This design was run with modified .lib files in place of the original ASAP7 PDK's. Gate delays, capacitances and power were changed (see the excerpt below), so these are not the results of the original ASAP7. The PDK's .lef, .gds and wire RC files are unchanged.

===== config.mk =====
export PLATFORM = asap7
export DESIGN_NAME = mid_test_slot_flat
export DESIGN_NICKNAME = d
export VERILOG_FILES = /design/src/rtl/mid_test_slot_pkg.sv /design/src/rtl/mid_test_slot_if.sv /design/src/rtl/mid_delay_line.sv /design/src/rtl/mid_test_slot.sv /design/src/flat_wrapper.sv
export SDC_FILE = /design/constraint.sdc
export NUM_CORES = 1
export LEC_CHECK = 0
export BC_NLDM_LIB_FILES = /design/modified/asap7sc7p5t_AO_RVT_FF_nldm_211120.lib /design/modified/asap7sc7p5t_INVBUF_RVT_FF_nldm_220122.lib /design/modified/asap7sc7p5t_OA_RVT_FF_nldm_211120.lib /design/modified/asap7sc7p5t_SIMPLE_RVT_FF_nldm_211120.lib /design/modified/asap7sc7p5t_SEQ_RVT_FF_nldm_220123.lib
export BUFFER_PORTS_ARGS = -buffer_cell BUFx2_ASAP7_75t_R
export CAP_MARGIN = 20
export CORE_MARGIN = 1.5
export CORE_UTILIZATION = 52
export CORNER = BC
export DETAILED_ROUTE_END_ITERATION = 10
export HOLD_SLACK_MARGIN = 3.0
export PLACE_DENSITY = 0.81
export SLEW_MARGIN = 20
export SYNTH_ARGS = -nofsm -noshare
export SYNTH_HDL_FRONTEND = slang
export SYNTH_HIERARCHICAL = 1
export SYNTH_MINIMUM_KEEP_SIZE = 0
export SYNTH_SLANG_ARGS = --single-unit
export TNS_END_PERCENT = 20

===== constraint.sdc =====
# times in ps, capacitances in fF
create_clock -name clk_i -period 196 [get_ports clk_i]
set_input_delay 39.2 -clock clk_i [delete_from_list [all_inputs] [get_ports clk_i]]
set_output_delay 39.2 -clock clk_i [all_outputs]
set_load 1 [all_outputs]

===== src/rtl/mid_test_slot_pkg.sv =====
// Shared types and constants for the midterm test-slot responder.
package mid_test_slot_pkg;

    // Run sequencing states of the slot controller.
    typedef enum logic [1:0] {
        S_IDLE   = 2'd0,
        S_RUN    = 2'd1,
        S_DRAIN  = 2'd2,
        S_REPORT = 2'd3
    } state_e;

    localparam logic RES_PASS = 1'b1;
    localparam logic RES_FAIL = 1'b0;

endpackage


===== src/rtl/mid_test_slot_if.sv =====
// Sequencer/DUT-side bus of one test slot.
// The master side issues start and provides DUT and expected data.
// The slave side is the slot itself.
interface mid_test_slot_if #(
    parameter int ADDR_W = 4,
    parameter int DATA_W = 8,
    parameter int ERR_W  = 8
);
    logic              start;
    logic              stim_valid;
    logic [ADDR_W-1:0] stim_addr;
    logic [DATA_W-1:0] dut_data;
    logic              cmp_valid;
    logic [ADDR_W-1:0] cmp_addr;
    logic [DATA_W-1:0] exp_data;
    logic              busy;
    logic              done;
    logic              result;
    logic [ERR_W-1:0]  err_cnt;
    logic [ADDR_W-1:0] first_err;

    modport master (
        output start, dut_data, exp_data,
        input  stim_valid, stim_addr, cmp_valid, cmp_addr,
               busy, done, result, err_cnt, first_err
    );

    modport slave (
        input  start, dut_data, exp_data,
        output stim_valid, stim_addr, cmp_valid, cmp_addr,
               busy, done, result, err_cnt, first_err
    );
endinterface


===== src/rtl/mid_delay_line.sv =====
// Fixed-latency shift register carrying {valid, addr} from stimulus to compare.
// pend_o flags a valid entry in any stage except the output stage, i.e. a compare
// that is still to come after the current cycle.
module mid_delay_line #(
    parameter int WIDTH = 5,
    parameter int DEPTH = 2
) (
    input  logic             clk_i,
    input  logic             clr_n_i,
    input  logic [WIDTH-1:0] din_i,
    output logic [WIDTH-1:0] dout_o,
    output logic             pend_o
);
    logic [WIDTH-1:0] stage_q [DEPTH];
    logic [WIDTH-1:0] stage_d [DEPTH];

    // Next-stage values: shift by one position each cycle.
    always_comb begin
        stage_d[0] = din_i;
        for (int i = 1; i < DEPTH; i++) begin
            stage_d[i] = stage_q[i-1];
        end
    end

    // Stage registers with synchronous flush.
    always_ff @(posedge clk_i) begin
        if (!clr_n_i) begin
            for (int i = 0; i < DEPTH; i++) begin
                stage_q[i] <= '0;
            end
        end else begin
            for (int i = 0; i < DEPTH; i++) begin
                stage_q[i] <= stage_d[i];
            end
        end
    end

    // Any valid entry that has not yet reached the output stage.
    always_comb begin
        pend_o = 1'b0;
        for (int i = 0; i < DEPTH - 1; i++) begin
            pend_o = pend_o | stage_q[i][WIDTH-1];
        end
    end

    assign dout_o = stage_q[DEPTH-1];
endmodule


===== src/rtl/mid_test_slot.sv =====
// Self-checking responder for one test slot: sweeps vector addresses, compares
// DUT responses against the expected table and reports pass/fail bookkeeping.
//
// state    | meaning
// ---------+--------------------------------------------------------------
// S_IDLE   | waiting for start
// S_RUN    | presenting vector addresses 0..NUM_VEC-1, one per cycle
// S_DRAIN  | stimulus finished, waiting for in-flight compares to retire
// S_REPORT | one-cycle done pulse; result latched; start here re-arms
//
// REPORT accepts start directly so held-start runs repeat every
// NUM_VEC+DUT_LAT+1 cycles without an IDLE gap.
module mid_test_slot
    import mid_test_slot_pkg::*;
#(
    parameter int NUM_VEC = 16,
    parameter int ADDR_W  = 4,
    parameter int DATA_W  = 8,
    parameter int DUT_LAT = 2,
    parameter int ERR_W   = 8
) (
    input  logic              clk_i,
    input  logic              rstn1_i,
    mid_test_slot_if.slave    bus
);
    localparam logic [ADDR_W-1:0] LAST_ADDR = ADDR_W'(NUM_VEC - 1);

    state_e            state_q, state_d;
    logic              launch;
    logic              stim_valid;
    logic              done;
    logic [ADDR_W-1:0] addr_q, addr_d;
    logic [ERR_W-1:0]  err_q, err_d;
    logic [ADDR_W-1:0] ferr_q, ferr_d;
    logic              result_q, result_d;
    logic [ADDR_W:0]   dl_out;
    logic              dl_pend;
    logic              cmp_valid;
    logic [ADDR_W-1:0] cmp_addr;
    logic              mismatch;

    mid_delay_line #(
        .WIDTH(ADDR_W + 1),
        .DEPTH(DUT_LAT)
    ) u_delay (
        .clk_i  (clk_i),
        .clr_n_i(rstn1_i),
        .din_i  ({stim_valid, addr_q}),
        .dout_o (dl_out),
        .pend_o (dl_pend)
    );

    assign cmp_valid = dl_out[ADDR_W];
    assign cmp_addr  = dl_out[ADDR_W-1:0];
    // X/Z on the DUT side must count as a mismatch, hence the case inequality.
    assign mismatch  = cmp_valid && (DATA_W'(bus.dut_data) !== DATA_W'(bus.exp_data));

    // FSM state register.
    always_ff @(posedge clk_i) begin
        if (!rstn1_i) begin
            state_q <= S_IDLE;
        end else begin
            state_q <= state_d;
        end
    end

    // FSM next state and per-state strobes.
    always_comb begin
        state_d    = state_q;
        launch     = 1'b0;
        stim_valid = 1'b0;
        done       = 1'b0;
        case (state_q)
            S_IDLE: begin
                if (bus.start) begin
                    state_d = S_RUN;
                    launch  = 1'b1;
                end
            end
            S_RUN: begin
                stim_valid = 1'b1;
                if (addr_q == LAST_ADDR) begin
                    state_d = S_DRAIN;
                end
            end
            S_DRAIN: begin
                if (!dl_pend) begin
                    state_d = S_REPORT;
                end
            end
            S_REPORT: begin
                done = 1'b1;
                if (bus.start) begin
                    state_d = S_RUN;
                    launch  = 1'b1;
                end else begin
                    state_d = S_IDLE;
                end
            end
            default: state_d = S_IDLE;
        endcase
    end

    // Address counter, saturating error count, first-failure capture and result.
    always_comb begin
        addr_d   = addr_q;
        err_d    = err_q;
        ferr_d   = ferr_q;
        result_d = result_q;
        if (launch) begin
            addr_d = '0;
            err_d  = '0;
            ferr_d = '0;
        end else begin
            if (state_q == S_RUN && addr_q != LAST_ADDR) begin
                addr_d = addr_q + 1'b1;
            end
            if (mismatch) begin
                if (err_q == '0) begin
                    ferr_d = cmp_addr;
                end
                if (err_q != '1) begin
                    err_d = err_q + 1'b1;
                end
            end
        end
        if (state_q == S_REPORT) begin
            result_d = (err_q == '0) ? RES_PASS : RES_FAIL;
        end else if (launch) begin
            result_d = RES_FAIL;
        end
    end

    // Datapath registers.
    always_ff @(posedge clk_i) begin
        if (!rstn1_i) begin
            addr_q   <= '0;
            err_q    <= '0;
            ferr_q   <= '0;
            result_q <= 1'b0;
        end else begin
            addr_q   <= addr_d;
            err_q    <= err_d;
            ferr_q   <= ferr_d;
            result_q <= result_d;
        end
    end

    assign bus.stim_valid = stim_valid;
    assign bus.stim_addr  = addr_q;
    assign bus.cmp_valid  = cmp_valid;
    assign bus.cmp_addr   = cmp_addr;
    assign bus.busy       = (state_q != S_IDLE);
    assign bus.done       = done;
    assign bus.result     = result_q;
    assign bus.err_cnt    = err_q;
    assign bus.first_err  = ferr_q;
endmodule


===== src/flat_wrapper.sv =====
// flat-port wrapper written by rule: the top's interface ports become plain ports
module mid_test_slot_flat import mid_test_slot_pkg::*;
#(
    parameter int NUM_VEC = 16,
    parameter int ADDR_W  = 4,
    parameter int DATA_W  = 8,
    parameter int DUT_LAT = 2,
    parameter int ERR_W   = 8
)
  (clk_i, rstn1_i, bus_start, bus_dut_data, bus_exp_data, bus_stim_valid, bus_stim_addr, bus_cmp_valid, bus_cmp_addr, bus_busy, bus_done, bus_result, bus_err_cnt, bus_first_err);
  mid_test_slot_if #(.ADDR_W(ADDR_W), .DATA_W(DATA_W), .ERR_W(ERR_W)) bus_i ();
  input  logic clk_i;
  input  logic rstn1_i;
  input wire logic [$bits(bus_i.start)-1:0] bus_start;
  input wire logic [$bits(bus_i.dut_data)-1:0] bus_dut_data;
  input wire logic [$bits(bus_i.exp_data)-1:0] bus_exp_data;
  output wire logic [$bits(bus_i.stim_valid)-1:0] bus_stim_valid;
  output wire logic [$bits(bus_i.stim_addr)-1:0] bus_stim_addr;
  output wire logic [$bits(bus_i.cmp_valid)-1:0] bus_cmp_valid;
  output wire logic [$bits(bus_i.cmp_addr)-1:0] bus_cmp_addr;
  output wire logic [$bits(bus_i.busy)-1:0] bus_busy;
  output wire logic [$bits(bus_i.done)-1:0] bus_done;
  output wire logic [$bits(bus_i.result)-1:0] bus_result;
  output wire logic [$bits(bus_i.err_cnt)-1:0] bus_err_cnt;
  output wire logic [$bits(bus_i.first_err)-1:0] bus_first_err;
  assign bus_i.start = bus_start;
  assign bus_i.dut_data = bus_dut_data;
  assign bus_i.exp_data = bus_exp_data;
  assign bus_stim_valid = bus_i.stim_valid;
  assign bus_stim_addr = bus_i.stim_addr;
  assign bus_cmp_valid = bus_i.cmp_valid;
  assign bus_cmp_addr = bus_i.cmp_addr;
  assign bus_busy = bus_i.busy;
  assign bus_done = bus_i.done;
  assign bus_result = bus_i.result;
  assign bus_err_cnt = bus_i.err_cnt;
  assign bus_first_err = bus_i.first_err;
  mid_test_slot #(.NUM_VEC(NUM_VEC), .ADDR_W(ADDR_W), .DATA_W(DATA_W), .DUT_LAT(DUT_LAT), .ERR_W(ERR_W)) u_core (.clk_i(clk_i), .rstn1_i(rstn1_i), .bus(bus_i));
endmodule

===== asap7_excerpts/config.mk =====
# From asap7/config.mk (excerpt)
# The design's config.mk overrides what is set with ?=.
export DONT_USE_CELLS          = *x1p*_ASAP7* *xp*_ASAP7*
export DONT_USE_CELLS          += SDF* ICG*
export IO_PLACER_H             ?= M4
export IO_PLACER_V             ?= M5
export MIN_ROUTING_LAYER       ?= M2
export MIN_CLK_ROUTING_LAYER   ?= M4
export MAX_ROUTING_LAYER       ?= M7

===== asap7_excerpts/tech.lef =====
# From asap7/lef/asap7_tech_1x_201209.lef (excerpt)
LAYER M2
  TYPE ROUTING ;
  DIRECTION HORIZONTAL ;
  WIDTH 0.018 ;
  PITCH 0.045 0.036 ;
END M2
LAYER M3
  TYPE ROUTING ;
  DIRECTION VERTICAL ;
  PITCH 0.036 ;
  WIDTH 0.018 ;
END M3
LAYER M4
  TYPE ROUTING ;
  DIRECTION HORIZONTAL ;
  PITCH 0.048 ;
  WIDTH 0.024 ;
END M4
LAYER M5
  TYPE ROUTING ;
  DIRECTION VERTICAL ;
  PITCH 0.048 ;
  WIDTH 0.024 ;
END M5
LAYER M6
  TYPE ROUTING ;
  DIRECTION HORIZONTAL ;
  PITCH 0.064 ;
  WIDTH 0.032 ;
END M6
LAYER M7
  TYPE ROUTING ;
  DIRECTION VERTICAL ;
  PITCH 0.064 ;
  WIDTH 0.032 ;
  TYPE ROUTING ;
  DIRECTION VERTICAL ;
END M7
# From asap7/lef/asap7sc7p5t_28_R_1x_220121a.lef (excerpt)
SITE asap7sc7p5t
  CLASS CORE ;
  SIZE 0.054 BY 0.270 ;
END asap7sc7p5t

===== asap7_excerpts/setRC.tcl =====
# From asap7/setRC.tcl (excerpt)
# kohm/um and fF/um, for estimates until the routed wires are extracted.
set_layer_rc -layer M2 -resistance 4.62311E-02 -capacitance 1.84542E-01
set_layer_rc -layer M3 -resistance 3.63251E-02 -capacitance 1.53955E-01
set_layer_rc -layer M4 -resistance 2.03083E-02 -capacitance 1.89434E-01
set_layer_rc -layer M5 -resistance 1.93005E-02 -capacitance 1.71593E-01
set_layer_rc -layer M6 -resistance 1.18619E-02 -capacitance 1.76146E-01
set_layer_rc -layer M7 -resistance 1.25311E-02 -capacitance 1.47030E-01
set_wire_rc -signal -resistance 3.23151E-02 -capacitance 1.73323E-01
set_wire_rc -clock -resistance 5.13971E-02 -capacitance 1.44549E-01

===== asap7_excerpts/modified/cells.lib =====
/* Modified .lib (not the original ASAP7 values) */
/* Excerpt of the modified library that the flow read. It holds, for a selection of cell families,
   the type with the most total area after synthesis of the first run. Some cells of the worst setup
   path after layout of the first run are included. Some of that path's arcs have their delay table,
   with only the index points near the path's slews and loads. Further tables are examples, with
   their first few index points only. All files have the units and conditions of the first. Other
   cells, attributes and tables are omitted. */
/* /design/modified/asap7sc7p5t_AO_RVT_FF_nldm_211120.lib (modified) */
library (asap7sc7p5t_AO_RVT_FF_nldm_211120) {
  delay_model : table_lookup;
  capacitive_load_unit (1,ff);
  leakage_power_unit : "1pW";
  time_unit : "1ps";
  voltage_unit : "1V";
  input_threshold_pct_fall : 50;
  input_threshold_pct_rise : 50;
  nom_voltage : 0.77;
  output_threshold_pct_fall : 50;
  output_threshold_pct_rise : 50;
  slew_lower_threshold_pct_fall : 10;
  slew_lower_threshold_pct_rise : 10;
  slew_upper_threshold_pct_fall : 90;
  slew_upper_threshold_pct_rise : 90;
  lu_table_template (delay_template_7x7_x1) {
    variable_1 : input_net_transition;
    variable_2 : total_output_net_capacitance;
  }
  cell (AO21x1_ASAP7_75t_R) {
    area : 0.08748;
    leakage_power () {
      value : 119.742;
    }
    pin (Y) {
      direction : output;
      function : "(A1 * A2) + (B)";
      max_capacitance : 46.08;
      timing () {
        related_pin : "A1";
        timing_sense : positive_unate;
        timing_type : combinational;
        cell_rise (delay_template_7x7_x1) {
          index_1 ("5, 10");
          index_2 ("0.72, 1.44, 2.88");
          values ( \
            "12.5516, 14.8671, 19.0145", \
            "13.4453, 15.7646, 19.9065" \
          );
        }
      }
    }
    pin (A1) {
      direction : input;
      capacitance : 0.719209;
      rise_capacitance : 0.719209;
      fall_capacitance : 0.709453;
    }
    pin (A2) {
      direction : input;
      capacitance : 0.735641;
      rise_capacitance : 0.735641;
      fall_capacitance : 0.735441;
    }
    pin (B) {
      direction : input;
      capacitance : 0.735977;
      rise_capacitance : 0.727109;
      fall_capacitance : 0.735977;
    }
  }
}
/* /design/modified/asap7sc7p5t_INVBUF_RVT_FF_nldm_220122.lib (modified) */
library (asap7sc7p5t_INVBUF_RVT_FF_nldm_211120) {
  lu_table_template (delay_template_7x7_x1) {
    variable_1 : input_net_transition;
    variable_2 : total_output_net_capacitance;
  }
  power_lut_template (power_template_7x7_x1) {
    variable_1 : input_transition_time;
    variable_2 : total_output_net_capacitance;
  }
  cell (BUFx3_ASAP7_75t_R) {
    area : 0.08748;
    pin (Y) {
      direction : output;
      function : "A";
      max_capacitance : 92.16;
      timing () {
        related_pin : "A";
        timing_sense : positive_unate;
        timing_type : combinational;
        cell_fall (delay_template_7x7_x1) {
          index_1 ("10, 20");
          index_2 ("1.44, 2.88");
          values ( \
            "17.6502, 19.713", \
            "21.5981, 23.6561" \
          );
        }
      }
    }
    pin (A) {
      direction : input;
      capacitance : 0.672708;
      rise_capacitance : 0.672565;
      fall_capacitance : 0.672708;
    }
  }
  cell (BUFx6f_ASAP7_75t_R) {
    area : 0.1458;
    leakage_power () {
      value : 448.8;
    }
    pin (Y) {
      direction : output;
      function : "A";
      max_capacitance : 184.32;
      timing () {
        related_pin : "A";
        timing_sense : positive_unate;
        timing_type : combinational;
        cell_rise (delay_template_7x7_x1) {
          index_1 ("20, 40, 80");
          index_2 ("2.88, 5.76");
          values ( \
            "19.5717, 21.7601", \
            "24.0174, 26.2671", \
            "29.7829, 32.1661" \
          );
        }
      }
    }
    pin (A) {
      direction : input;
      capacitance : 1.29317;
      rise_capacitance : 1.29317;
      fall_capacitance : 1.28973;
    }
  }
  cell (INVx1_ASAP7_75t_R) {
    area : 0.04374;
    leakage_power () {
      value : 59.3615;
    }
    pin (Y) {
      direction : output;
      function : "!A";
      max_capacitance : 46.08;
      timing () {
        related_pin : "A";
        timing_sense : negative_unate;
        timing_type : combinational;
        cell_rise (delay_template_7x7_x1) {
          index_1 ("5, 10");
          index_2 ("0.72, 1.44, 2.88");
          values ( \
            "6.07471, 8.38454, 12.9075", \
            "7.80342, 10.3514, 14.8541" \
          );
        }
      }
      internal_power () {
        related_pin : "A";
        rise_power (power_template_7x7_x1) {
          index_1 ("5, 10");
          index_2 ("0.72, 1.44");
          values ( \
            "0.157675, 0.162391", \
            "0.151814, 0.154652" \
          );
        }
      }
    }
    pin (A) {
      direction : input;
      capacitance : 0.690553;
      rise_capacitance : 0.690515;
      fall_capacitance : 0.690553;
    }
  }
}
/* /design/modified/asap7sc7p5t_OA_RVT_FF_nldm_211120.lib (modified) */
library (asap7sc7p5t_OA_RVT_FF_nldm_211120) {
  lu_table_template (delay_template_7x7_x1) {
    variable_1 : input_net_transition;
    variable_2 : total_output_net_capacitance;
  }
  cell (OA211x2_ASAP7_75t_R) {
    area : 0.11664;
    leakage_power () {
      value : 197.766;
    }
    pin (Y) {
      direction : output;
      function : "(A1 * B * C) + (A2 * B * C)";
      max_capacitance : 92.16;
      timing () {
        related_pin : "A1";
        timing_sense : positive_unate;
        timing_type : combinational;
        cell_rise (delay_template_7x7_x1) {
          index_1 ("5, 10, 20");
          index_2 ("1.44, 2.88, 5.76");
          values ( \
            "21.1013, 24.2454, 29.4383", \
            "22.6488, 25.6886, 30.9064", \
            "25.6282, 28.7418, 33.94" \
          );
        }
      }
    }
    pin (A1) {
      direction : input;
      capacitance : 0.589871;
      rise_capacitance : 0.584937;
      fall_capacitance : 0.589871;
    }
    pin (A2) {
      direction : input;
      capacitance : 0.621757;
      rise_capacitance : 0.621373;
      fall_capacitance : 0.621757;
    }
    pin (B) {
      direction : input;
      capacitance : 0.476349;
      rise_capacitance : 0.476349;
      fall_capacitance : 0.469017;
    }
    pin (C) {
      direction : input;
      capacitance : 0.487514;
      rise_capacitance : 0.487514;
      fall_capacitance : 0.478665;
    }
  }
}
/* /design/modified/asap7sc7p5t_SIMPLE_RVT_FF_nldm_211120.lib (modified) */
library (asap7sc7p5t_SIMPLE_RVT_FF_nldm_250407) {
  lu_table_template (delay_template_7x7) {
    variable_1 : input_net_transition;
    variable_2 : total_output_net_capacitance;
  }
  power_lut_template (power_template_7x7) {
    variable_1 : input_transition_time;
    variable_2 : total_output_net_capacitance;
  }
  cell (AND2x2_ASAP7_75t_R) {
    area : 0.08748;
    cell_leakage_power : 160.846;
    leakage_power () {
      value : 160.846;
    }
    pin (Y) {
      direction : output;
      function : "(A * B)";
      max_capacitance : 92.16;
      timing () {
        related_pin : "A";
        timing_sense : positive_unate;
        timing_type : combinational;
        cell_rise (delay_template_7x7) {
          index_1 ("5, 10, 20");
          index_2 ("1.44, 2.88");
          values ( \
            "17.7384, 20.7757", \
            "18.9223, 21.9568", \
            "21.0354, 24.0859" \
          );
        }
      }
      internal_power () {
        related_pin : "B";
        rise_power (power_template_7x7) {
          index_1 ("5, 10");
          index_2 ("1.44, 2.88");
          values ( \
            "0.554375, 0.572888", \
            "0.545992, 0.562174" \
          );
        }
      }
    }
    pin (A) {
      direction : input;
      capacitance : 0.548561;
      rise_capacitance : 0.548561;
      fall_capacitance : 0.537609;
    }
    pin (B) {
      direction : input;
      capacitance : 0.559701;
      rise_capacitance : 0.558855;
      fall_capacitance : 0.559701;
    }
  }
  cell (NAND2x1_ASAP7_75t_R) {
    area : 0.08748;
    cell_leakage_power : 83.246;
    leakage_power () {
      value : 83.246;
    }
    pin (Y) {
      direction : output;
      function : "(!A) + (!B)";
      max_capacitance : 46.08;
      timing () {
        related_pin : "A";
        timing_sense : negative_unate;
        timing_type : combinational;
        cell_rise (delay_template_7x7) {
          index_1 ("5, 10, 20");
          index_2 ("0.72, 1.44");
          values ( \
            "7.52229, 9.46448", \
            "9.11216, 11.066", \
            "11.9255, 14.2502" \
          );
        }
      }
    }
    pin (A) {
      direction : input;
      capacitance : 1.12214;
      rise_capacitance : 1.12214;
      fall_capacitance : 1.08712;
    }
    pin (B) {
      direction : input;
      capacitance : 1.12377;
      rise_capacitance : 1.1221;
      fall_capacitance : 1.12377;
    }
  }
  cell (NOR2x1_ASAP7_75t_R) {
    area : 0.08748;
    cell_leakage_power : 51.8364;
    leakage_power () {
      value : 51.8364;
    }
    pin (Y) {
      direction : output;
      function : "(!A * !B)";
      max_capacitance : 46.08;
    }
    pin (A) {
      direction : input;
      capacitance : 1.28554;
      rise_capacitance : 1.24225;
      fall_capacitance : 1.28554;
    }
    pin (B) {
      direction : input;
      capacitance : 1.30294;
      rise_capacitance : 1.30294;
      fall_capacitance : 1.30063;
    }
  }
  cell (NOR2x2_ASAP7_75t_R) {
    area : 0.1458;
    pin (Y) {
      direction : output;
      function : "(!A * !B)";
      max_capacitance : 92.16;
      timing () {
        related_pin : "B";
        timing_sense : negative_unate;
        timing_type : combinational;
        cell_fall (delay_template_7x7) {
          index_1 ("10, 20, 40");
          index_2 ("1.44, 2.88");
          values ( \
            "10.3782, 13.2289", \
            "12.8664, 16.6363", \
            "16.1955, 21.0961" \
          );
        }
      }
    }
    pin (A) {
      direction : input;
      capacitance : 2.48781;
      rise_capacitance : 2.40576;
      fall_capacitance : 2.48781;
    }
    pin (B) {
      direction : input;
      capacitance : 2.62736;
      rise_capacitance : 2.62736;
      fall_capacitance : 2.62238;
    }
  }
  cell (OR4x2_ASAP7_75t_R) {
    area : 0.11664;
    cell_leakage_power : 145.805;
    leakage_power () {
      value : 145.805;
    }
    pin (Y) {
      direction : output;
      function : "(A) + (B) + (C) + (D)";
      max_capacitance : 92.16;
      timing () {
        related_pin : "A";
        timing_sense : positive_unate;
        timing_type : combinational;
        cell_rise (delay_template_7x7) {
          index_1 ("5, 10");
          index_2 ("1.44, 2.88, 5.76");
          values ( \
            "12.7975, 15.253, 19.6835", \
            "14.5144, 16.9692, 21.4107" \
          );
        }
      }
    }
    pin (A) {
      direction : input;
      capacitance : 0.637244;
      rise_capacitance : 0.637244;
      fall_capacitance : 0.636131;
    }
    pin (B) {
      direction : input;
      capacitance : 0.595551;
      rise_capacitance : 0.584205;
      fall_capacitance : 0.595551;
    }
    pin (C) {
      direction : input;
      capacitance : 0.593333;
      rise_capacitance : 0.581502;
      fall_capacitance : 0.593333;
    }
    pin (D) {
      direction : input;
      capacitance : 0.610824;
      rise_capacitance : 0.597533;
      fall_capacitance : 0.610824;
    }
  }
  cell (XNOR2x1_ASAP7_75t_R) {
    area : 0.17496;
    cell_leakage_power : 309.679;
    leakage_power () {
      value : 309.679;
    }
    pin (Y) {
      direction : output;
      function : "(A * B) + (!A * !B)";
      max_capacitance : 46.08;
      timing () {
        related_pin : "A";
        timing_sense : non_unate;
        timing_type : combinational;
        cell_rise (delay_template_7x7) {
          index_1 ("5, 10");
          index_2 ("0.72, 1.44, 2.88");
          values ( \
            "7.26513, 9.20639, 12.9368", \
            "8.80192, 10.7066, 14.4339" \
          );
        }
      }
    }
    pin (A) {
      direction : input;
      capacitance : 1.88297;
      rise_capacitance : 1.83297;
      fall_capacitance : 1.88297;
    }
    pin (B) {
      direction : input;
      capacitance : 1.90315;
      rise_capacitance : 1.88714;
      fall_capacitance : 1.90315;
    }
  }
}
/* /design/modified/asap7sc7p5t_SEQ_RVT_FF_nldm_220123.lib (modified) */
library (asap7sc7p5t_SEQ_RVT_FF_nldm_220123) {
  lu_table_template (delay_template_7x7) {
    variable_1 : input_net_transition;
    variable_2 : total_output_net_capacitance;
  }
  power_lut_template (passive_power_template_7x1) {
    variable_1 : input_transition_time;
  }
  cell (DFFHQNx1_ASAP7_75t_R) {
    area : 0.2916;
    leakage_power () {
      value : 144.67;
    }
    pin (QN) {
      direction : output;
      function : "IQN";
      max_capacitance : 46.08;
      timing () {
        related_pin : "CLK";
        timing_sense : non_unate;
        timing_type : rising_edge;
        cell_rise (delay_template_7x7) {
          index_1 ("10, 20, 40");
          index_2 ("2.88, 5.76, 11.52");
          values ( \
            "40.5464, 48.9526, 63.6462", \
            "42.937, 51.3257, 66.0061", \
            "46.3502, 54.7379, 69.4181" \
          );
        }
      }
    }
    pin (CLK) {
      direction : input;
      capacitance : 0.50635;
      rise_capacitance : 0.501926;
      fall_capacitance : 0.50635;
      internal_power () {
        when : "(!D * !QN)";
        fall_power (passive_power_template_7x1) {
          index_1 ("5, 10");
          values ( \
            "0.656944, 0.651641" \
          );
        }
      }
    }
    pin (D) {
      direction : input;
      capacitance : 0.602709;
      rise_capacitance : 0.602709;
      fall_capacitance : 0.600678;
    }
    ff (IQN,IQNN) {
      clocked_on : "CLK";
      next_state : "!D";
    }
  }
}

The following results are with the modified .lib, not the original.
Word-level counts from Yosys, hierarchy flattened
Memory sizes are Yosys's and may differ from the RTL's.
Cells that the tools add are included.
{"block": "word_totals", "wordCells": 48, "in_bits": 19, "memories": 1, "ff_bits": 19, "mem_bits_rw": 10, "out_inout_bits": 25}
{"memory": "u_core.u_delay.stage_q", "words": 2, "width": 5, "rd": 2, "rd_ports_with_merged_regs": 0, "write_ports": 2, "line": "mid_delay_line.sv:14", "source": "logic [WIDTH-1:0] stage_q [DEPTH];"}
{"block": "op_classes", "bitwise": 3, "n_reduce_logical": 11, "n_eq_ne": 10, "n_addsub": 2, "mux": 16}
{"op": "two-way mux 1 bit", "n": 10}
{"op": "two-way mux 5 bit", "n": 2}
{"op": "adder 8 x 1 -> 8 bit (second input constant)", "n": 1}
{"op": "zero test 8 bit", "n": 1}
{"op": "!= test 8 bit (second input constant)", "n": 1}
{"op": "case inequality test 8 bit", "n": 1}
{"op": "one-hot mux 2 bit (4 select lines)", "n": 1}
{"op": "two-way mux 2 bit", "n": 3}
{"op": "adder 4 x 1 -> 4 bit (second input constant)", "n": 1}
{"op": "== test 2 bit (second input constant)", "n": 2}
{"op": "== test 4 bit (second input constant)", "n": 1}
{"op": "!= test 2 bit (second input constant)", "n": 2}
{"op": "!= test 4 bit (second input constant)", "n": 1}
{"op": "AND reduction 2 bit", "n": 2}
{"op": "nonzero test 2 bit", "n": 2}
{"op": "OR reduction 2 bit", "n": 2}
{"op": "AND reduction 3 bit", "n": 1}
{"op": "== test 2 x 1 -> 1 bit (second input constant)", "n": 1}
{"op": "logical AND 1 bit", "n": 2}
{"op": "zero test 2 bit", "n": 1}
{"op": "!= test 2 x 1 -> 1 bit (second input constant)", "n": 1}
{"op": "OR 1 bit", "n": 2}
{"op": "inverter 1 bit", "n": 1}

Logic depth before layout (Yosys ltp)
Gate-level depths: netlist of the first run.
{"block": "logic_depth", "depth_word": 5, "depth_mapped": 6, "ltp_nobuf": 5}

Cells and area by module
Netlist of the first run, hierarchy kept.
{"module": "mid_test_slot", "seq_area_each_um2": 5.540, "instances": 1, "area_per_inst_um2": 15.819, "cells_each": 127}
{"module": "mid_delay_line", "seq_area_each_um2": 2.916, "instances": 1, "area_per_inst_um2": 4.389, "cells_each": 31}

Worst setup path after synthesis of the first run
Ideal clock, no wire load.
{"block": "synth_path", "kind": "reg-to-reg", "start": "reg u_core.err_q[1], in the netlist u_core/bus.err_cnt[1]", "end": "reg u_core.err_q[7], in the netlist u_core/bus.err_cnt[7]", "setup_slack_ps": 10.7, "path_stages_with_launch": 6, "setup_time_ps": 13.9, "arrival_ps": 171.4, "n_path_buf": 0, "period_less_slack_ps": 185.3, "required_ps": 182.1, "cell_sequence": "DFFHQNx1 > OR4x2 > NOR2x2 > AND3x1 > AND3x1 > OA21x2"}
{"block": "synth_between", "elab_chain_cells": 2, "word_cells_on_any_way": 3, "classes_between": "1 x add/sub; 1 x eq/ne; 1 x reduce/logical"}
{"element": "start, declared", "line": "mid_test_slot.sv:33", "source": "logic [ERR_W-1:0] err_q, err_d;"}
{"element": "start signal, assigned", "line": "mid_test_slot.sv:143", "source": "err_q <= err_d;"}
{"element": "branches (longest 2 deep; another with adder 8 x 1 -> 8 bit)"}
Parallel ways; which one is timed is not known.
A chain may end at the register's enable or synchronous reset.

Final worst setup path of the first run
{"block": "layout_path", "start": "reg u_core.state_q[0]", "end": "out bus_done"}
{"block": "layout_between", "elab_chain_cells": 2}
{"element": "start, declared", "line": "mid_test_slot.sv:28", "source": "state_e state_q, state_d;"}
{"element": "start signal, assigned", "line": "mid_test_slot.sv:63", "source": "state_q <= state_d;"}
{"element": "== test 2 bit", "line": "mid_test_slot.sv:73", "source": "case (state_q)"}
{"element": "two-way mux 1 bit", "line": "mid_test_slot.sv:73"}
{"element": "end, declared", "line": "flat_wrapper.sv:22", "source": "output wire logic [$bits(bus_i.done)-1:0] bus_done;"}
No other way between the ends.

Use of the excerpt's cells after synthesis of the first run
{"lib_cell": "DFFHQNx1", "n": 29, "total_area_um2": 8.456}
{"lib_cell": "INVx1", "n": 31, "total_area_um2": 1.356}
{"lib_cell": "AND2x2", "n": 14, "total_area_um2": 1.225}
{"lib_cell": "XNOR2x1", "n": 7, "total_area_um2": 1.225}
{"lib_cell": "NAND2x1", "n": 12, "total_area_um2": 1.050}
{"lib_cell": "OA211x2", "n": 8, "total_area_um2": 0.933}
{"lib_cell": "AO21x1", "n": 6, "total_area_um2": 0.525}
{"lib_cell": "NOR2x1", "n": 5, "total_area_um2": 0.437}
{"lib_cell": "BUFx6f", "n": 2, "total_area_um2": 0.292}
{"lib_cell": "OR4x2", "n": 2, "total_area_um2": 0.233}
{"lib_cell": "BUFx3", "n": 2, "total_area_um2": 0.175}
{"lib_cell": "NOR2x2", "n": 1, "total_area_um2": 0.146}
{"lib_cell": "other types (16)", "n": 39, "total_area_um2": 4.155}
{"lib_cell": "all cells", "n": 158, "total_area_um2": 20.208}

Cell delays on the worst setup path of the routed design of the first run
Extracted parasitics: loads include the wires, and delays are computed at the effective capacitance, not at the whole load.
{"block": "layout_path_start", "kind": "reg-to-output", "launch_clock_arrival_ps": 47.3}
{"lib_cell": "DFFHQNx1", "pins": "CLK -> QN", "edges": "rise -> rise", "input_wire_delay_ps": 0.0, "input_transition_ps": 26.0, "fanout": 3, "output_load_fF": 4.07, "arc_delay_ps": 47.2, "out_arrival_ps": 94.5}
{"lib_cell": "BUFx6f", "pins": "A -> Y", "edges": "rise -> rise", "input_wire_delay_ps": 0.5, "input_transition_ps": 31.0, "fanout": 4, "output_load_fF": 5.60, "arc_delay_ps": 23.8, "out_arrival_ps": 118.7}
{"lib_cell": "NOR2x2", "pins": "B -> Y", "edges": "rise -> fall", "input_wire_delay_ps": 0.9, "input_transition_ps": 12.9, "fanout": 3, "output_load_fF": 2.87, "arc_delay_ps": 14.1, "out_arrival_ps": 133.7}
{"lib_cell": "BUFx3", "pins": "A -> Y", "edges": "fall -> fall", "input_wire_delay_ps": 0.1, "input_transition_ps": 18.8, "fanout": 1, "output_load_fF": 1.24, "arc_delay_ps": 20.8, "out_arrival_ps": 154.6}
{"block": "layout_capture", "arrival_ps": 154.7, "required_ps": 156.8, "setup_slack_ps": 2.1}

The following results are with the modified .lib, not the original.
==> run_results.csv, run 1 <==
group,metric,value,unit
floorplanning,die_h,9.233,um
synth,yosysUniqueCellTypes,28,
job,maxCapViolCount,0,
power_and_ir_drop,p_leak,27.55,nW
route,drtIter0Drc,11,
clocking,cts_buffers,5,
cells_and_area,diodes,0,
route,m4_length,38,um
sta,finClkSkew,4.097,ps
route,route.final.wire_length,403,um
worst_setup_path,crit_type,"reg -> out",
route,drt-pass1-iter-count,2,
synth,postSynthNetCount,177,
worst_setup_path,arrival,155,ps
sta,maxSlewViolCount,0,
route,vias,1473,
cells_and_area,drive_gt1_share,52.29,%
global_route,grt_usage,5.866,%
worst_setup_path,cp-start-kind,"flop",
clocking,clkSinkCount,29,
floorplanning,fp-row-count,22,
sta,setup_violations,0,
synth,syn-instance-count,158,
global_route,grt_pass1_wl,649,um
global_route,grt_start_max_net_pins,15,
global_route,grt_overflow,0,
route,top_layer_used,"M5",
cells_and_area,syn2layout_area_growth,31.89,%
place,dp_hpwl,309,um
synth,ys_ff_latch,29,
place,pre_cts_ws,-1.881,ps
sta,fmax,5.157,GHz
clocking,clockBufferDepth,2,
floorplanning,ios,44,
floorplanning,dieArea,85.25,sq um
route,viasPerCell,5.622,
sta,period_share,98.94,%
clocking,hold_buffers,0,
clocking,htreeDepth,2,
synth,avgSynthCellArea,0.1279,sq um
synth,yosysWarnings,34,
floorplanning,die_w,9.233,um
sta,slew_headroom,83.53,%
worst_setup_path,worstPathRequired,157,ps
hold_path,hp-class,"in -> reg",
place,place_area,24.74,sq um
route,drc,0,
cells_and_area,finish.net_count,236,
global_route,grt_pass1_vias,1402,
route,postRouteAntennaNets,0,
clocking,clkTransAtPathRegs,28,ps
clocking,root_buffer,"BUFx2",
clocking,clk_latency,48,ps
route,dr_wl_m3,189,um
cells_and_area,final_area,26.65,sq um
outcome,status,"finished clean",
sta,hold_slack,31.53,ps
power_and_ir_drop,ir_drop,8.404,mV
route,wl_m2,159,um
worst_setup_path,endpoint_kind,"output pin",
clocking,cts_tree,"built",
worst_setup_path,crit_fanout,4,
synth,synth_area,20.21,sq um
sta,rsz0062_at_grt,"true",
floorplanning,coreArea,36.89,sq um
power_and_ir_drop,power_density,25490,mW/mm^2
floorplanning,initial_core_util,54.78,%
synth,yosysSeqAreaShare,41.85,%
route,wire_per_inst,1.538,um
place,io_buffers,43,
sta,tightest_slew,52.69,ps
sta,fin_ws,2.074,ps
place,gp_congestion,0.5681,
sta,hold_viol_final,0,
sta,fin_crit,193.9,ps
## flip-flops by register name, indices dropped and copies added, names as in the netlist
name	count
u_core/u_delay/stage_q	10
u_core/bus.err_cnt	8
u_core/bus.first_err	4
u_core/bus.stim_addr	4
u_core/state_q	2
u_core/bus.result	1
## area by class of cell
type | count | area, sq um
clock buffers | 6 | 0.8019
well taps | 44 | 1.283
flip-flops and latches | 29 | 8.456
multi-input cells | 89 | 9.725
clock inverters | 2 | 0.1166
repair buffers | 58 | 4.695
inverters | 34 | 1.575
fillers | 198 | 10.24
## repair_timing
item                       4_1_cts  5_1_grt
gates resized for setup          6        3
setup endpoints to repair        2        3
setup buffers                    4        4
## cell usage after synthesis (all sizes together)
library cell / count / area, sq um
AND2: 14 / 1.225
INV: 34 / 1.531
DFFHQN: 29 / 8.456
AND3: 11 / 1.021
NAND3: 3 / 0.4811
XOR2: 1 / 0.1604
NOR2: 6 / 0.5832
XNOR2: 9 / 1.545
NOR3: 1 / 0.1604
OR3: 2 / 0.1750
OA21: 4 / 0.4082
OR2: 1 / 0.08748
AOI21: 3 / 0.3499
AO21: 6 / 0.5249
OAI21: 1 / 0.1166
AND4: 4 / 0.4520
NAND2: 12 / 1.050
OR4: 3 / 0.3353
BUF: 6 / 0.6124
OA211: 8 / 0.9331
## power breakdown
part	internal [mW]	switching [mW]
combinational	0.126	0.0776
clock	0.163	0.0828
sequential	0.220	0.0102
total	0.509	0.171
## critical path, cell delays in order, from the launching register on
cell and delay, ps:
DFFHQNx1 47, BUFx6f 24, NOR2x2 14, BUFx3 21
## final timing paths
kind / slack, ps / start / cells after the start / to
worst max-delay path: 2 / u_core/state_q[0]$_SDFFE_PN0P_ / 3 / bus_done
worst min-delay path: 32 / rstn1_i / 3 / u_core/bus.err_cnt[4]$_SDFFE_PP0P_
worst max register to register: 8 / u_core/bus.err_cnt[3]$_SDFFE_PP0P_ / 5 / u_core/bus.err_cnt[7]$_SDFFE_PP0P_
worst min register to register: 42 / u_core/u_delay/stage_q[0][1]$_SDFF_PN0_ / 2 / u_core/u_delay/stage_q[0][6]$_SDFF_PN0_
## routing by layer
metal / vias to the layer above / GRT usage (%)
M1: 599 / -
M4: 23 / 2.645
M3: 99 / 11.22
M5: 0 / 2.203
M6: 0 / 0
M7: - / 0
M2: 752 / 12.57
## cell families after synthesis
| logic type | synth area share [%] |
|---|---|
| buffers and inverters | 10.61 |
| xor gates and xnor gates | 8.442 |
| and+or+nand+nor | 27.56 |
| AOI/OAI and AO/OA | 11.54 |
| DFF | 41.85 |
## stage by stage
step	total power [mW]	utilization, %	instances	setup TNS, ps
floorplan	0.3514	-	158	0
global placement	0.3931	67.08	246	-0.5537
detailed placement	0.3950	67.08	246	-4.499
CTS	0.6631	71.07	258	0
global route	0.6947	72.25	262	-6.385
finish	0.6793	72.25	262	0
## cells in the final DEF, fill, tap and decap left out
master | synthesis | layout
NOR2x1 | 5 | 4
OR3x1 | 2 | 2
AND4x2 | 3 | 3
BUFx6f | 2 | 4
OR4x1 | 1 | 1
NOR3x1 | 1 | 1
AOI21x1 | 3 | 3
BUFx3 | 2 | 12
AND3x2 | 4 | 4
OA21x2 | 4 | 4
NOR2x2 | 1 | 2
AND3x1 | 7 | 7
OA211x2 | 8 | 8
NAND2x1 | 12 | 11
AND2x2 | 14 | 14
BUFx24 | 0 | 1
AND4x1 | 1 | 1
INVx2 | 3 | 8
XNOR2x2 | 2 | 2
NAND2x2 | 0 | 1
XNOR2x1 | 7 | 7
OR4x2 | 2 | 2
DFFHQNx1 | 29 | 29
AO21x1 | 6 | 6
BUFx2 | 2 | 47
OR2x2 | 1 | 1
XOR2x2 | 1 | 1
OAI21x1 | 1 | 1
INVx1 | 31 | 28
NAND3x1 | 3 | 3
No activity file was read; power rests on OpenSTA's default activity.
==> run 2: changes to the inputs <==
--- a/config.mk
+++ b/config.mk
@@ -12,6 +12,7 @@
 export CORE_UTILIZATION = 52
 export CORNER = BC
 export DETAILED_ROUTE_END_ITERATION = 10
+export GPL_TIMING_DRIVEN = 0
 export HOLD_SLACK_MARGIN = 3.0
 export PLACE_DENSITY = 0.81
 export SLEW_MARGIN = 20
The following results are with the modified .lib, not the original.
==> run_results.csv, run 2 (synthesis gave the netlist of run 1 again) <==
group,metric,value,unit
sta,fmax,5.218,GHz
floorplanning,initial_core_util,54.78,%
route,drt-pass1-iter-count,2,
clocking,clkTransAtPathRegs,26,ps
cells_and_area,syn2layout_area_growth,27.49,%
worst_setup_path,critPathTopFamily,"simple AND/OR/NAND/NOR gates",
place,gp_congestion,0.5407,
cells_and_area,regMostFlops,"u_core/u_delay/stage_q",
power_and_ir_drop,total_power,0.5526,mW
route,drc,0,
worst_setup_path,cp_common_cell,"AND3x1",
place,dp_hpwl,312.5,um
clocking,clk_latency,47,ps
worst_setup_path,rr_startpoint,"u_core/bus.err_cnt[0]$_SDFFE_PP0P_",
worst_setup_path,crit_fanout,4,
route,dr_wl_m3,179,um
hold_path,hp-class,"in -> reg",
outcome,status,"finished clean",
floorplanning,die_h,9.233,um
route,postRouteAntennaNets,0,
clocking,root_buffer,"BUFx2",
cells_and_area,largest_reg_flops,10,
route,vias,1432,
cells_and_area,diodes,0,
worst_setup_path,worstPathRequired,236,ps
place,pre_cts_ws,-6.824,ps
worst_setup_path,timing.rr.end,"u_core/bus.err_cnt[7]$_SDFFE_PP0P_",
cells_and_area,layout_common_cells,"BUFx2 (48), INVx1 (29), DFFHQNx1 (28)",
worst_setup_path,reg2reg_slack,4,ps
power_and_ir_drop,p_leak,25.74,nW
cells_and_area,fill_cells,207,
clocking,htreeDepth,2,
global_route,grt_pass1_wl,629,um
cells_and_area,final_common_cell,"BUFx2",
clocking,cts_buffers,5,
hold_path,holdPathEnd,"u_core/state_q[1]$_SDFFE_PN0P_",
cells_and_area,finish.net_count,230,
route,wl_m2,154,um
worst_setup_path,crit_chain,"OR4x2 > NOR2x2 > AND3x1 > AND3x1 > OA21x2",
worst_setup_path,crit_type,"reg -> reg",
clocking,clockBufferDepth,2,
floorplanning,fp-row-count,22,
sta,fin_ws,4.350,ps
worst_setup_path,cp-start-kind,"flop",
route,route.final.wire_length,384,um
route,drtIter0Drc,18,
floorplanning,coreArea,36.89,sq um
job,maxCapViolCount,0,
route,viasPerCell,5.594,
worst_setup_path,endpoint_kind,"flop",
route,wire_per_inst,1.500,um
sta,setup_violations,0,
clocking,cts_tree,"built",
route,m4_length,36,um
floorplanning,dieArea,85.25,sq um
global_route,grt_overflow,0,
worst_setup_path,worst-path-buf-inv,0,
global_route,grt_usage,5.777,%
sta,slew_headroom,87.26,%
cells_and_area,drive_gt1_share,50.94,%
sta,tightest_slew,40.76,ps
worst_setup_path,arrival,231,ps
sta,hold_viol_final,0,
hold_path,holdPathStages,2,
global_route,grt_pass1_vias,1371,
sta,finClkSkew,3.802,ps
worst_setup_path,r2r_cells,5,
power_and_ir_drop,ir_drop,6.789,mV
sta,maxSlewViolCount,0,
power_and_ir_drop,power_density,21450,mW/mm^2
sta,fin_crit,191.6,ps
clocking,clkSinkCount,29,
worst_setup_path,slowest_stage,"DFFHQNx1",
floorplanning,ios,44,
hold_path,min-delay-start,"rstn1_i",
place,io_buffers,43,
worst_setup_path,crit_path_max_incr_delay,46,ps
global_route,grt_start_max_net_pins,11,
clocking,hold_buffers,0,
sta,period_share,97.78,%
floorplanning,die_w,9.233,um
-- run 2: area by class of cell --
cell class / instances / area (sq um) / area share (%)
Buffer: 5 / 0.6124 / 2.377
Clock buffer: 6 / 0.4374 / 1.698
Clock inverter: 2 / 0.1166 / 0.4527
Inverter: 34 / 1.560 / 6.055
Multi-Input combinational cell: 89 / 9.725 / 37.75
Sequential cell: 29 / 8.471 / 32.88
Tap cell: 44 / 1.283 / 4.980
Timing Repair Buffer: 47 / 3.558 / 13.81
-- run 2: through the flow --
stage	cells	setup TNS, ps	cell area, sq um	hold slack (ps)	utilization [%]
after detailed placement	245	-28.77	24.63	43.97	66.76
after CTS	252	-11.34	25.14	13.14	68.14
after global routing	256	-0.3707	25.76	11.57	69.84
after global placement	245	-22.65	24.63	43.64	66.76
final	256	0	25.76	14.39	69.84
after floorplan	158	0	20.21	41.11	-
-- run 2: what timing repair did --
action | CTS | global route
pin swaps | 0 | 2
gates cloned | 0 | 0
setup buffers | 0 | 4
endpoints found under the setup margin | 2 | 5
gates resized for setup | 2 | 7
-- run 2: how the worst max path moves through the flow --
stage	depth (start not counted)	to	start	slack, ps
2_1_floorplan	5	u_core/bus.err_cnt[7]$_SDFFE_PP0P_	u_core/bus.err_cnt[1]$_SDFFE_PP0P_	11
3_3_place_gp	7	u_core/bus.err_cnt[1]$_SDFFE_PP0P_	bus_dut_data[7]	-6
3_5_place_dp	7	u_core/bus.err_cnt[1]$_SDFFE_PP0P_	bus_dut_data[7]	-7
4_1_cts	3	bus_done	u_core/state_q[1]$_SDFFE_PN0P_	-6
5_1_grt	3	bus_done	u_core/state_q[0]$_SDFFE_PN0P_	-0.4
6_report	5	u_core/bus.err_cnt[7]$_SDFFE_PP0P_	u_core/bus.err_cnt[0]$_SDFFE_PP0P_	4
-- run 2: power by group --
part | switching (mW) | internal (mW)
combinational | 0.0736 | 0.105
sequential | 0.00966 | 0.220
clock | 0.0775 | 0.0669
-- run 2: layer usage --
metal,vias up,GRT usage [%],share of wire (%)
M4,21,2.834,9.4
M7,-,0,0
M1,588,-,-
M6,0,0,0
M3,88,11.36,47
M2,735,12.04,40
M5,0,1.909,3.4
==> run 3: changes to the inputs <==
--- a/config.mk
+++ b/config.mk
@@ -9,12 +9,12 @@
 export BUFFER_PORTS_ARGS = -buffer_cell BUFx2_ASAP7_75t_R
 export CAP_MARGIN = 20
 export CORE_MARGIN = 1.5
-export CORE_UTILIZATION = 52
+export CORE_UTILIZATION = 50
 export CORNER = BC
 export DETAILED_ROUTE_END_ITERATION = 10
 export GPL_TIMING_DRIVEN = 0
 export HOLD_SLACK_MARGIN = 3.0
-export PLACE_DENSITY = 0.81
+export PLACE_DENSITY = 0.78
 export SLEW_MARGIN = 20
 export SYNTH_ARGS = -nofsm -noshare
 export SYNTH_HDL_FRONTEND = slang
The following results are with the modified .lib, not the original.
==> run_results.csv, run 3 (synthesis gave the netlist of run 1 again) <==
group,metric,value,unit
clocking,clkTransAtPathRegs,27,ps
worst_setup_path,crit_chain,"BUFx6f > BUFx3 > NAND2x1 > BUFx2",
route,wire_per_inst,1.458,um
sta,fmax,5.190,GHz
power_and_ir_drop,power_density,21400,mW/mm^2
global_route,grt_overflow,0,
worst_setup_path,cp-endpoint,"bus_busy",
route,wl_m2,150,um
worst_setup_path,slowest_stage,"DFFHQNx1",
worst_setup_path,crit_start,"u_core/state_q[1]$_SDFFE_PN0P_",
sta,tightest_slew,40.62,ps
sta,maxSlewViolCount,0,
place,dp_hpwl,311.6,um
worst_setup_path,crit_type,"reg -> out",
floorplanning,die_h,9.357,um
sta,period_share,98.30,%
route,m4_length,34,um
sta,slew_headroom,87.31,%
cells_and_area,layout_common_cells,"BUFx2 (49), INVx1 (29), DFFHQNx1 (28)",
worst_setup_path,timing.rr.end,"u_core/bus.err_cnt[7]$_SDFFE_PP0P_",
power_and_ir_drop,p_leak,26.39,nW
route,drc,0,
global_route,grt_start_max_net_pins,11,
worst_setup_path,r2r_cells,5,
worst_setup_path,critPathTopFamily,"buffers and inverters",
place,gp_congestion,0.5333,
cells_and_area,fill_cells,212,
worst_setup_path,path_depth,4,
sta,setup_violations,0,
worst_setup_path,arrival,153,ps
clocking,clk_latency,48,ps
cells_and_area,diodes,0,
cells_and_area,regMostFlops,"u_core/u_delay/stage_q",
floorplanning,ios,44,
global_route,grt_pass1_vias,1433,
cells_and_area,final_common_cell,"BUFx2",
sta,hold_viol_final,0,
clocking,clockBufferDepth,2,
global_route,grt_pass1_wl,630,um
place,io_buffers,43,
cells_and_area,drive_gt1_share,51.39,%
clocking,clkSinkCount,29,
route,route.final.wire_length,382,um
route,viasPerCell,5.523,
floorplanning,initial_core_util,51.51,%
worst_setup_path,reg2reg_slack,6,ps
route,drtIter0Drc,15,
clocking,cts_tree,"built",
power_and_ir_drop,p_int,0.3928,mW
power_and_ir_drop,ir_drop,6.545,mV
clocking,htreeDepth,2,
worst_setup_path,endpoint_kind,"output pin",
job,maxCapViolCount,0,
worst_setup_path,worstPathRequired,157,ps
outcome,status,"finished clean",
floorplanning,fp-row-count,23,
worst_setup_path,crit_path_max_incr_delay,38,ps
sta,finClkSkew,3.446,ps
floorplanning,coreArea,39.23,sq um
power_and_ir_drop,pwr-share-seq,41.1,%
clocking,root_buffer,"BUFx2",
cells_and_area,syn2layout_area_growth,29.00,%
power_and_ir_drop,p_sw,0.1650,mW
sta,rsz0062_at_grt,"true",
worst_setup_path,worst-path-buf-inv,3,
clocking,hold_buffers,0,
floorplanning,die_w,9.357,um
cells_and_area,finish.net_count,234,
route,postRouteAntennaNets,0,
cells_and_area,stdcell_count,262,
power_and_ir_drop,total_power,0.5578,mW
cells_and_area,largest_reg_flops,10,
route,dr_wl_m3,184,um
clocking,cts_buffers,5,
worst_setup_path,crit_fanout,7,
power_and_ir_drop,swShare,29.59,%
worst_setup_path,rr_startpoint,"u_core/bus.err_cnt[0]$_SDFFE_PP0P_",
place,dp_cells,247,
floorplanning,dieArea,87.55,sq um
power_and_ir_drop,p_comb_share,33.0,%
sta,fin_crit,192.7,ps
hold_path,hp-class,"in -> reg",
global_route,grt_usage,5.611,%
power_and_ir_drop,power_frac_clock,25.8,%
route,vias,1447,
hold_path,holdPathStages,2,
worst_setup_path,cp-start-kind,"flop",
route,drt-pass1-iter-count,2,
## run 3: worst reg2reg max path: stages, from the launching register on
cell and delay (ps):
DFFHQNx1 44, OR4x2 45, NOR2x2 22, AND3x1 31, AND3x1 24, OA21x2 17
## run 3: worst min path at each step
stage,end,startpoint
after floorplan,u_core/state_q[1]$_SDFFE_PN0P_,rstn1_i
after global placement,u_core/u_delay/stage_q[0][6]$_SDFF_PN0_,u_core/u_delay/stage_q[0][1]$_SDFF_PN0_
after detailed placement,u_core/u_delay/stage_q[0][7]$_SDFF_PN0_,u_core/u_delay/stage_q[0][2]$_SDFF_PN0_
after CTS,u_core/state_q[1]$_SDFFE_PN0P_,rstn1_i
after global routing,u_core/state_q[1]$_SDFFE_PN0P_,rstn1_i
final,u_core/state_q[1]$_SDFFE_PN0P_,rstn1_i
## run 3: through the flow
step / instance area, sq um / setup TNS, ps / util, % / hold slack (ps) / worst slack [ps]
final: 26.07 / 0 / 66.44 / 13.50 / 3.327
after global routing: 26.07 / -7.814 / 66.44 / 10.88 / -2.726
after CTS: 25.43 / -2.701 / 64.81 / 12.31 / -2.701
after detailed placement: 24.68 / -32.26 / 62.91 / 44.23 / -7.239
after global placement: 24.68 / -23.42 / 62.91 / 43.69 / -6.170
after floorplan: 20.21 / 0 / - / 41.11 / 10.72
## run 3: routing by layer
metal | share of wire, % | track usage, % | up-vias
M4 | 8.9 | 2.934 | 25
M1 | - | - | 595
M7 | 0 | 0 | -
M2 | 39 | 11.10 | 751
M5 | 3.4 | 1.739 | 0
M6 | 0 | 0 | 0
M3 | 48 | 11.52 | 76
## run 3: repair_timing
| action | CTS | global route |
|---|---|---|
| gates resized for setup | 6 | 2 |
| gates cloned | 0 | 1 |
| setup buffers | 1 | 6 |
| hold endpoints to repair | 0 | 0 |
| pin swaps | 0 | 2 |
| endpoints found under the setup margin | 2 | 7 |
## run 3: final cells by class
cell class	count	area, sq um	area share (%)
multi-input combinational	89	9.667	37.08
sequential	29	8.471	32.49
timing repair buffer	51	3.849	14.77
inverter	34	1.560	5.984
tap	46	1.341	5.145
buffer	5	0.6124	2.349
clock buffer	5	0.3645	1.398
clock inverter	3	0.2041	0.7830
## run 3: power by group through the flow
stage | clock network (mW) | logic (mW) | registers [mW]
floorplan | 0 | 0.118 | 0.234
global placement | 0 | 0.158 | 0.234
detailed placement | 0 | 0.160 | 0.235
CTS | 0.145 | 0.165 | 0.231
global route | 0.152 | 0.191 | 0.230
finish | 0.144 | 0.184 | 0.229
